`config.mk`:
```
export PLATFORM = asap7
export DESIGN_NAME = demux4_sched
export DESIGN_NICKNAME = d
export VERILOG_FILES = /design/src/rtl/demux4_sched_pkg.sv /design/src/rtl/demux4_rr_pick.sv /design/src/rtl/demux4_sched.sv
export SDC_FILE = /design/constraint.sdc
export NUM_CORES = 1
export LEC_CHECK = 0
export ABC_AREA = 1
export BUFFER_PORTS_ARGS = -buffer_cell BUFx2_ASAP7_75t_R
export CAP_MARGIN = 20
export CORE_MARGIN = 3
export CORE_UTILIZATION = 50
export CORNER = BC
export CTS_CLUSTER_SIZE = 14
export DETAILED_ROUTE_END_ITERATION = 8
export PLACE_DENSITY_LB_ADDON = 0.1
export SLEW_MARGIN = 15
export SYNTH_ARGS = -nofsm -noshare
export SYNTH_HDL_FRONTEND = slang
export SYNTH_SLANG_ARGS = --single-unit
```
`constraint.sdc`:
```
# times in ps, capacitances in fF
create_clock -name clk -period 250 [get_ports clk]
set_clock_uncertainty 10 [all_clocks]
set_input_delay 25 -clock clk [delete_from_list [all_inputs] [get_ports clk]]
set_output_delay 25 -clock clk [all_outputs]
set_load 10 [all_outputs]
```
`src/rtl/demux4_sched_pkg.sv`:
```
// Shared types and helpers for the demux4_sched sequencer.
// Optional counters are enabled with DEMUX4_SCHED_STATS_EN.
package demux4_sched_pkg;

  localparam int NUM_CH = 4;

  typedef enum logic {
    MODE_ADDR = 1'b0,
    MODE_RR   = 1'b1
  } mode_e;

  typedef enum logic {
    IDLE = 1'b0,
    HOLD = 1'b1
  } state_e;

  // First enabled channel strictly after ptr, wrapping; ptr itself is last resort.
  function automatic logic [1:0] next_enabled(
    input logic [1:0] ptr,
    input logic [3:0] mask
  );
    logic [1:0] idx;
    logic [1:0] pick;
    pick = ptr;
    for (int i = NUM_CH; i >= 1; i--) begin
      idx = ptr + 2'(i);
      if (mask[idx]) pick = idx;
    end
    return pick;
  endfunction

endpackage

```
`src/rtl/demux4_rr_pick.sv`:
```
// Rotating-priority picker: grant is the next enabled channel after ptr.
module demux4_rr_pick
  import demux4_sched_pkg::*;
(
  input  logic [1:0] ptr_i,
  input  logic [3:0] mask_i,
  output logic [1:0] grant_o,
  output logic       any_o
);

  assign grant_o = next_enabled(ptr_i, mask_i);
  assign any_o   = |mask_i;

endmodule

```
`src/rtl/demux4_sched.sv`:
```
// 1:4 demux sequencer, addressed or round-robin routing.
// DEMUX4_SCHED_STATS_EN adds saturating per-channel delivery counters.
module demux4_sched
  import demux4_sched_pkg::*;
#(
  parameter int DATA_W = 8,
  parameter int CNT_W  = 16
) (
  input  logic              clk,
  input  logic              rst_n,
  input  logic              mode,
  input  logic [3:0]        ch_en,
  input  logic              in_valid,
  output logic              in_ready,
  input  logic [DATA_W-1:0] in_data,
  input  logic [1:0]        in_dest,
  output logic [1:0]        sel,
  output logic [DATA_W-1:0] out_data,
  output logic [3:0]        out_valid,
  input  logic [3:0]        out_ready,
  output logic              drop
`ifdef DEMUX4_SCHED_STATS_EN
  ,
  input  logic              stats_clr,
  output logic [NUM_CH*CNT_W-1:0] ch_count
`endif
);

  state_e            state_q, state_d;
  logic [1:0]        sel_q, sel_d;
  logic [DATA_W-1:0] data_q, data_d;
  logic [3:0]        vld_q, vld_d;
  logic [1:0]        rr_q, rr_d;
  logic              drop_q, drop_d;

  logic       hold, fire, rr, route_ok, load;
  logic       dropped, accept;
  logic [1:0] grant, dest;
  logic       any_en;

  demux4_rr_pick u_pick (
    .ptr_i   (rr_q),
    .mask_i  (ch_en),
    .grant_o (grant),
    .any_o   (any_en)
  );

  always_comb begin
    hold     = (state_q == HOLD);
    fire     = hold & out_ready[sel_q];
    rr       = (mode_e'(mode) == MODE_RR);
    route_ok = rr ? any_en : 1'b1;
    in_ready = (~hold | fire) & route_ok;
    load     = in_valid & in_ready;
    dest     = rr ? grant : in_dest;
    dropped  = load & ~rr & ~ch_en[in_dest];
    accept   = load & ~dropped;
  end

  always_comb begin
    state_d = state_q;
    sel_d   = sel_q;
    data_d  = data_q;
    vld_d   = vld_q;
    rr_d    = rr_q;
    drop_d  = dropped;
    if (accept) begin
      state_d = HOLD;
      sel_d   = dest;
      data_d  = in_data;
      vld_d   = 4'b0001 << dest;
      if (rr) rr_d = dest;
    end else if (fire) begin
      state_d = IDLE;
      vld_d   = '0;
    end
  end

  always_ff @(posedge clk or negedge rst_n) begin
    if (!rst_n) begin
      state_q <= IDLE;
      sel_q   <= '0;
      data_q  <= '0;
      vld_q   <= '0;
      rr_q    <= '0;
      drop_q  <= 1'b0;
    end else begin
      state_q <= state_d;
      sel_q   <= sel_d;
      data_q  <= data_d;
      vld_q   <= vld_d;
      rr_q    <= rr_d;
      drop_q  <= drop_d;
    end
  end

  assign sel       = sel_q;
  assign out_data  = data_q;
  assign out_valid = vld_q;
  assign drop      = drop_q;

`ifdef DEMUX4_SCHED_STATS_EN
  logic [NUM_CH-1:0][CNT_W-1:0] cnt_q;

  always_ff @(posedge clk or negedge rst_n) begin
    if (!rst_n) begin
      cnt_q <= '0;
    end else if (stats_clr) begin
      cnt_q <= '0;
    end else if (fire && (cnt_q[sel_q] != {CNT_W{1'b1}})) begin
      cnt_q[sel_q] <= cnt_q[sel_q] + 1'b1;
    end
  end

  assign ch_count = cnt_q;
`endif

endmodule

```
==> results.ini, run 1 <==
[drt]
drtIter0Drc=25
routed_wl_um=427
dr.pass1.iters=3
highest_layer=M5
wl_per_cell_um=1.61
wl_m3_um=193
dr_wl_m4_um=47
viasPerCell=5.45
vias=1449
final_antenna_net_count=0
drcViolationCount=0
wl_m2_um=139

[sta]
max_freq_mhz=4270
slew-limit-headroom_pct=81.9
hold_violations=0
max_slew.worst_pin.slew_ps=58.0
drv_slew=0
fin_crit_ps=234
fin_tns_setup_ps=0
rsz0062_at_grt=no
finalSetupViolations=0
finalCritPeriodShare_pct=93.7

[clocking]
hold_buffers=10
clk-insertion-delay-late_ps=34
path_clk_slew_ps=24
clockBufferDepth=2
h-tree-depth=1
post_cts_resized=0
clock_sinks=18
cts_setup_buffers=0
cts-root-buf=BUFx2
cts_buffers=3
cts_tree=built

[floorplan]
dieArea_um2=152
fp.dieH_um=12.3
initial_utilization_pct=53.7
rows=22
die_w_um=12.3
core_area_um2=37.2
ios=38

[global_route]
grt_pass1_wl_um=684
overflow=0
track_usage_pct=3.53
grt_pass1_vias=1390
grt_max_degree=19

[worst_hold_path]
hp-start=in_data[5]
hold_path_class=input port to flip-flop
hold_depth=4
min_to=out_data[5]

[setup_path]
cp.required_ps=215
crit_type=flip-flop to primary output
path_cells=INVx3, OAI21x1, OA22x2, NAND2x2, NAND2x2, INVx1, BUFx2
cpLargestDelayFamily=flip-flops
critPathArrivalTime_ps=199
cp_max_fo=4
path_buf_inv=3
rr_endpoint=out_valid[3]
worstReg2RegStart=rr_q[0]
critPathSlowestCell=DFFASRHQNx1
cp-start-kind=flip-flop
slowest_delay_ps=61
critPathCaptureType=primary output
rrSetupSlack_ps=21
r2r_cells=11
cp_common_cell=NAND2x2

[layout]
area_growth_pct=27.7
diodes=0
postLayoutCellArea_um2=25.5
final_nets=245
drive_above_1_share_pct=34.7
layout_common_cells=BUFx2, NAND2x1, OAI21x1
final_common_cell=BUFx2

[power]
p_sw_share_pct=55.5
combinationalPowerShare_pct=70.6
seqPwrFrac_pct=22.4
power.switching_mw=0.541
power-per-cell-area_mw_per_mm2=38200
ir_drop_mv=9.56
internal_power_mw=0.434
p_clk_share_pct=7.0
leakage_nw=12.5

[logic_synthesis]
yosys_warnings=1
synth.cell_area_um2=20.0
postSynthCellCount=156
synth_area_per_cell_um2=0.128
seq_area_frac_synth_pct=34.2
synthDistinctLibCells=26
ys_ff_latch=18

[job]
drv_cap=0

[placed_design]
dpl-instance-area_um2=24.4
gp_congestion=0.503
numPortBuffers=37
hpwl_um=379

[status]
run_status=finished, final reports clean

metal layers:
layer / vias to the layer above / track usage [%]
M4: 26 / 2.21
M3: 64 / 6.56
M2: 768 / 6.59
M6: 0 / 0
M1: 591 / -
M7: - / 0
M5: 0 / 2.11
cell families (layout without fill, tap and decap cells):
group                     Yosys count  after routing  synth area share [%]
AOI/OAI and AO/OA                  40             40                  23.2
xor gates and xnor gates            2              2                  1.68
buffers and inverters              37             86                  11.3
DFF                                18             18                  34.2
other                               1             18                 0.219
and+or+nand+nor                    58             58                  29.4
worst max-delay path by stage:
| stage | cells past startpoint | slack [ps] | from | endpoint |
|---|---|---|---|---|
| 2_1_floorplan | 9 | 33 | sel[0] | out_valid[1] |
| 3_3_place_gp | 11 | 32 | rr_q[0] | rr_q[0] |
| 3_5_place_dp | 11 | 28 | rr_q[0] | rr_q[0] |
| 4_1_cts | 7 | 15 | sel[0] | in_ready |
| 5_1_grt | 7 | 8 | sel[0] | in_ready |
| 6_report | 7 | 16 | sel[0] | in_ready |
tightest hold or removal path: cells and delay by family:
kind | cells | cell delay (ps)
buf+inv | 2 | 23
simple gates | 1 | 8
compound gates | 1 | 5
synthesized netlist by cell type, drive strengths merged:
master | count | area, um2
INV | 32 | 1.56
XOR2 | 2 | 0.335
NAND3 | 1 | 0.160
AND2 | 4 | 0.467
BUF | 5 | 0.700
NOR2 | 15 | 1.31
TIEHI | 1 | 0.0437
AND5 | 1 | 0.117
AO21 | 4 | 0.365
OR5 | 1 | 0.117
OA21 | 1 | 0.102
AOI211 | 1 | 0.175
AND3 | 1 | 0.0875
DFFASRHQN | 18 | 6.82
NAND2 | 34 | 3.32
AOI21 | 7 | 0.816
NOR3 | 1 | 0.292
OA22 | 1 | 0.146
OAI21 | 26 | 3.03
layout make-up:
| cell class | instances | area, um2 |
|---|---|---|
| clock buffers | 4 | 0.394 |
| fillers | 209 | 11.7 |
| inverters | 32 | 1.56 |
| multi-input cells | 100 | 10.8 |
| flip-flops and latches | 18 | 6.82 |
| well taps | 44 | 1.28 |
| tie cells | 18 | 0.787 |
| repair buffers | 50 | 3.81 |
per-stage QoR:
step           total power [mW]  utilization [%]  hold slack (ps)  cells  setup WS, ps
2_1_floorplan             0.819                -            -1.90    173          32.6
3_3_place_gp              0.907             65.5             23.2    252          32.1
3_5_place_dp              0.914             65.5             24.0    252          27.5
4_1_cts                   0.985             68.5             2.67    266          14.5
5_1_grt                    1.01             68.5             1.96    266          8.39
6_report                  0.975             68.5             3.84    266          15.9
power groups by stage:
| stage | registers [mW] | logic [mW] | clock network (mW) |
|---|---|---|---|
| 3_3_place_gp | 0.222 | 0.685 | 0 |
| 3_5_place_dp | 0.223 | 0.691 | 0 |
| 6_report | 0.219 | 0.688 | 0.0684 |
| 4_1_cts | 0.219 | 0.696 | 0.0697 |
| 2_1_floorplan | 0.217 | 0.603 | 0 |
| 5_1_grt | 0.222 | 0.718 | 0.0729 |
flip-flops by register name (all words and copies together), names as in the netlist:
| signal | flops |
|---|---|
| out_data | 8 |
| out_valid | 4 |
| rr_q | 2 |
| sel | 2 |
| drop | 1 |
| hold | 1 |
Power figures use the tool's default switching activity.
==> run 2, diff against run 1 <==
RECOVER_POWER = 100   (was not set)
==> run 2 against run 1 <==
  * Combinational power decreased by 2%
  * Worst hold slack improved by 0.31 ps
  * Clock power about the same
  * Setup slack got worse by 2.4 ps
  * Sequential share of layout area increased by 0.23 points
  * Cell area decreased by 0.86%
  * Critical path type unchanged
  * Largest cell class unchanged
  * Highest routed layer unchanged
==> results.ini, run 2 (same netlist as run 1, synthesis figures left out) <==
[status]
run_status=finished, final reports clean

[setup_path]
r2r_cells=9  ; -2
critPathCaptureType=primary output
crit_type=flip-flop to primary output
worstReg2RegStart=sel[0]
critPathArrivalTime_ps=202  ; +2 ps
cp-start-kind=flip-flop
rr_endpoint=out_data[2]
crit_start=sel[0]
rrSetupSlack_ps=15  ; -6 ps
cp_max_fo=4  ; unchanged
cp.required_ps=215  ; about the same

[worst_hold_path]
hold_depth=4  ; unchanged
hp-start=in_data[3]
min_to=out_data[3]
hold_path_class=input port to flip-flop

[sta]
max_slew.worst_pin.slew_ps=58.8  ; +0.756 ps
fin_crit_ps=237  ; +2.41 ps
rsz0062_at_grt=no
hold_violations=0  ; unchanged
drv_slew=0  ; unchanged
max_freq_mhz=4230  ; -1.0%
fin_tns_setup_ps=0  ; unchanged
finalCritPeriodShare_pct=94.6  ; +0.96 points
slew-limit-headroom_pct=81.6  ; -0.24 points
finalSetupViolations=0  ; unchanged

[drt]
vias=1433  ; -1.1%
drtIter0Drc=23  ; -8.0%
final_antenna_net_count=0  ; unchanged
dr.pass1.iters=3  ; unchanged
wl_per_cell_um=1.61  ; unchanged
drcViolationCount=0  ; unchanged
routed_wl_um=427  ; unchanged
viasPerCell=5.39  ; -1.1%

[layout]
num-fill-cells=211  ; +0.96%
diodes=0  ; unchanged
largest_reg_flops=8  ; unchanged
drive_above_1_share_pct=33.8  ; -0.90 points
final_common_cell=BUFx2
area_growth_pct=26.6
postLayoutCellArea_um2=25.3  ; -0.86%
final_nets=245  ; unchanged
layout_common_cells=BUFx2, NAND2x1, OAI21x1

[clocking]
cts_tree=built
cts_buffers=3  ; unchanged
cts_setup_buffers=0  ; unchanged
cts-root-buf=BUFx2
clk-insertion-delay-late_ps=33  ; about the same
path_clk_slew_ps=24  ; about the same
h-tree-depth=1  ; unchanged
clock_sinks=18  ; unchanged
hold_buffers=10  ; unchanged
post_cts_resized=0  ; unchanged
clockBufferDepth=2  ; unchanged

[placed_design]
dpl-instance-area_um2=24.4  ; unchanged
gp_congestion=0.503  ; unchanged
numPortBuffers=37  ; unchanged
hpwl_um=379  ; unchanged

[power]
power_mw=0.960  ; -1.6%
internal_power_mw=0.424  ; -2.3%
ir_drop_mv=9.17  ; -4.1%
combinationalPowerShare_pct=70.1  ; -0.5 points
leakage_nw=12.2  ; -2.4%
seqPwrFrac_pct=22.8  ; +0.4 points
p_clk_share_pct=7.1  ; about the same
power.switching_mw=0.536  ; -1.0%
p_sw_share_pct=55.8  ; +0.32 points
power-per-cell-area_mw_per_mm2=38000  ; -0.72%

[global_route]
overflow=0  ; unchanged
grt_max_degree=19  ; unchanged
grt_pass1_vias=1390  ; unchanged
grt_pass1_wl_um=684  ; unchanged
track_usage_pct=3.53  ; unchanged

[floorplan]
ios=38  ; unchanged
initial_utilization_pct=53.7  ; unchanged
die_w_um=12.3  ; unchanged
fp.dieH_um=12.3  ; unchanged
rows=22  ; unchanged
dieArea_um2=152  ; unchanged
core_area_um2=37.2  ; unchanged

[job]
drv_cap=0  ; unchanged

[run 2: changes by cell type in the layout (fill, tap and decap cells not counted)]
cell / before / now
AO21x1: 3 / 4
NAND2x1: 28 / 29
BUFx2: 50 / 52
AND2x2: 2 / 3
BUFx6f: 2 / 1
AND2x4: 2 / 1
AO21x2: 1 / 0
NAND2x2: 6 / 5
BUFx3: 1 / 0
[run 2: area by class of cell]
cell class | instances | area [um2] | area share [%]
clock buffers | 4 | 0.394 | 1.56
inverters | 32 | 1.56 | 6.17
multi-input cells | 100 | 10.7 | 42.4
flip-flops and latches | 18 | 6.82 | 27.0
well taps | 44 | 1.28 | 5.07
tie cells | 18 | 0.787 | 3.11
repair buffers | 50 | 3.72 | 14.7
[run 2: per-stage QoR]
step / std cells / utilization (%) / setup slack [ps] / hold WS, ps
floorplan: 173 / - / 32.6 / -1.90
global placement: 252 / 65.5 / 32.1 / 23.2
detailed placement: 252 / 65.5 / 27.5 / 24.0
CTS: 266 / 68.5 / 14.5 / 2.67
global route: 266 / 67.9 / 5.29 / 1.96
finish: 266 / 67.9 / 13.5 / 4.15
[run 2: power by group through the flow]
stage	sequential [mW]	clock, mW	combinational, mW
after floorplan	0.217	0	0.603
after global placement	0.222	0	0.685
after detailed placement	0.223	0	0.691
after CTS	0.219	0.0697	0.696
after global routing	0.222	0.0729	0.703
final	0.219	0.0681	0.673
[run 2: per-layer routing]
layer / wire length [um] / up-vias / share of wire (%) / global-route usage [%]
M3: 193 / 64 / 45 / 6.56
M4: 48 / 26 / 11 / 2.21
M2: 138 / 752 / 32 / 6.59
M5: 47 / 0 / 11 / 2.11
M6: 0 / 0 / 0 / 0
M7: 0 / - / 0 / 0
M1: - / 591 / - / -
[run 2: worst max-delay path by stage]
stage                    to  slack [ps]
2_1_floorplan  out_valid[1]          33
3_3_place_gp        rr_q[0]          32
3_5_place_dp        rr_q[0]          28
4_1_cts            in_ready          15
5_1_grt         out_data[1]           5
6_report           in_ready          13
[run 2: critical path, cell delays in order (launching register included)]
cell and delay, ps:
DFFASRHQNx1 61, INVx3 13, OAI21x1 7, OA22x2 25
NAND2x1 15, NAND2x2 11, INVx1 8, BUFx2 26
==> run 3, diff against run 2 <==
REMOVE_ABC_BUFFERS = 1   (was not set)
==> run 3 against run 2 <==
  * Global-route usage hardly changed
  * Via count grew 0.77%
  * Clock-buffer cell count did not move
  * Critical path depth rose by 3
  * Combinational power hardly changed
  * Critical path type is now flip-flop to flip-flop
  * Die area is the same
  * Setup slack lost 2.3 ps
==> results.ini, run 3 (same netlist as run 1, synthesis figures left out) <==
[layout]
stdcell_count=266  ; unchanged
layout_common_cells=BUFx2, NAND2x1, OAI21x1
area_growth_pct=26.4
drive_above_1_share_pct=33.8  ; unchanged
final_common_cell=BUFx2
largest_reg_flops=8  ; unchanged
final_nets=245  ; unchanged
diodes=0  ; unchanged

[setup_path]
r2r_cells=10  ; +1
crit_type=flip-flop to flip-flop
critPathCaptureType=flip-flop
rr_endpoint=out_valid[3]
worstReg2RegStart=rr_q[0]
cp_max_fo=7  ; +3
rrSetupSlack_ps=11  ; -3 ps
cp-start-kind=flip-flop
critPathArrivalTime_ps=250  ; +49 ps
cp.required_ps=261  ; +46 ps

[sta]
hold_violations=0  ; unchanged
max_freq_mhz=4190  ; -0.96%
finalCritPeriodShare_pct=95.5  ; +0.91 points
finalSetupViolations=0  ; unchanged
drv_slew=0  ; unchanged
slew-limit-headroom_pct=80.0  ; -1.6 points
rsz0062_at_grt=no
fin_crit_ps=239  ; +2.29 ps
max_slew.worst_pin.slew_ps=64.1  ; +5.26 ps
holdWs_ps=2.93  ; -1.22 ps

[placed_design]
gp_congestion=0.502  ; -0.28%
hpwl_um=371  ; -2.1%
dp_cells=252  ; unchanged
numPortBuffers=37  ; unchanged

[floorplan]
initial_utilization_pct=53.7  ; unchanged
die_w_um=12.3  ; unchanged
dieArea_um2=152  ; unchanged
core_area_um2=37.2  ; unchanged
ios=38  ; unchanged
rows=22  ; unchanged
fp.dieH_um=12.3  ; unchanged

[clocking]
path_clk_slew_ps=25  ; about the same
clockBufferDepth=2  ; unchanged
clock_sinks=18  ; unchanged
cts_setup_buffers=0  ; unchanged
post_cts_resized=0  ; unchanged
cts_tree=built
cts-root-buf=BUFx2
h-tree-depth=1  ; unchanged
hold_buffers=10  ; unchanged
clk-insertion-delay-late_ps=34  ; about the same
cts_buffers=3  ; unchanged

[job]
drv_cap=0  ; unchanged

[power]
p_sw_share_pct=55.5  ; -0.27 points
internal_power_mw=0.432  ; +1.7%
power.switching_mw=0.539  ; +0.61%
p_clk_share_pct=7.3  ; +0.2 points
ir_drop_mv=9.07  ; -1.1%
leakage_nw=12.3  ; +0.78%
combinationalPowerShare_pct=69.2  ; -0.9 points
power-per-cell-area_mw_per_mm2=38400  ; +1.2%
seqPwrFrac_pct=23.5  ; +0.7 points
power_mw=0.971  ; +1.1%

[drt]
highest_layer=M5
viasPerCell=5.43  ; +0.77%
wl_m2_um=138  ; unchanged
dr.pass1.iters=2  ; -1
drcViolationCount=0  ; unchanged
vias=1444  ; +0.77%
dr_wl_m4_um=50  ; +4.2%
wl_m3_um=213  ; +10%
drtIter0Drc=5  ; -78%
wl_per_cell_um=1.60  ; -0.47%
final_antenna_net_count=0  ; unchanged
routed_wl_um=425  ; -0.47%

[global_route]
overflow=0  ; unchanged
grt_max_degree=19  ; unchanged
grt_pass1_wl_um=694  ; +1.5%
track_usage_pct=3.52  ; -0.0092 points
grt_pass1_vias=1428  ; +2.7%

[worst_hold_path]
hold_depth=4  ; unchanged
hold_path_class=input port to flip-flop
min_to=out_data[2]
hp-start=in_data[2]

[status]
run_status=finished, final reports clean

==> run 3: layout make-up <==
class	instances	area [um2]
tie cells	18	0.787
clock buffers	4	0.394
multi-input cells	100	10.7
well taps	44	1.28
inverters	32	1.56
flip-flops and latches	18	6.82
fillers	213	12.0
repair buffers	50	3.75
==> run 3: worst max-delay path by stage <==
stage | slack [ps] | start | depth (start not counted) | end
after floorplan | -6 | rr_q[0] | 9 | out_valid[2]
after detailed placement | 14 | rr_q[0] | 9 | out_valid[2]
after global placement | 18 | rr_q[0] | 9 | sel[1]
after CTS | 11 | rr_q[0] | 10 | out_valid[3]
after global routing | 3 | rr_q[0] | 10 | out_valid[3]
final | 11 | rr_q[0] | 10 | out_valid[3]
==> run 3: through the flow <==
stage	setup slack, ps	setup TNS (ps)	util [%]	area [um2]
final	11.2	0	67.9	25.3
after global routing	2.75	0	67.9	25.3
after CTS	11.1	0	68.4	25.4
after floorplan	-5.64	-32.5	-	20.0
after detailed placement	14.0	0	65.4	24.3
after global placement	18.5	0	65.4	24.3
==> run 3: metal layers <==
metal / track usage [%] / up-vias
M7: 0 / -
M6: 0 / 0
M5: 0.989 / 0
M4: 2.18 / 24
M3: 7.26 / 68
M2: 6.73 / 759
M1: - / 593
==> run 3: power by group through the flow <==
stage | logic (mW) | registers [mW] | clock network, mW
2_1_floorplan | 0.560 | 0.237 | 0
3_3_place_gp | 0.675 | 0.231 | 0
3_5_place_dp | 0.680 | 0.232 | 0
4_1_cts | 0.686 | 0.229 | 0.0706
5_1_grt | 0.703 | 0.232 | 0.0741
6_report | 0.672 | 0.228 | 0.0708
==> run 3: worst max-delay path, stage by stage (launching register included) <==
cell and delay [ps]:
DFFASRHQNx1 69, INVx2 29, NAND2x1 15, NAND2x1 16, NAND2x1 11, AND2x4 17
INVx1 8, OAI21x1 8, AOI21x1 13, NOR2x1 15, OAI21x1 12
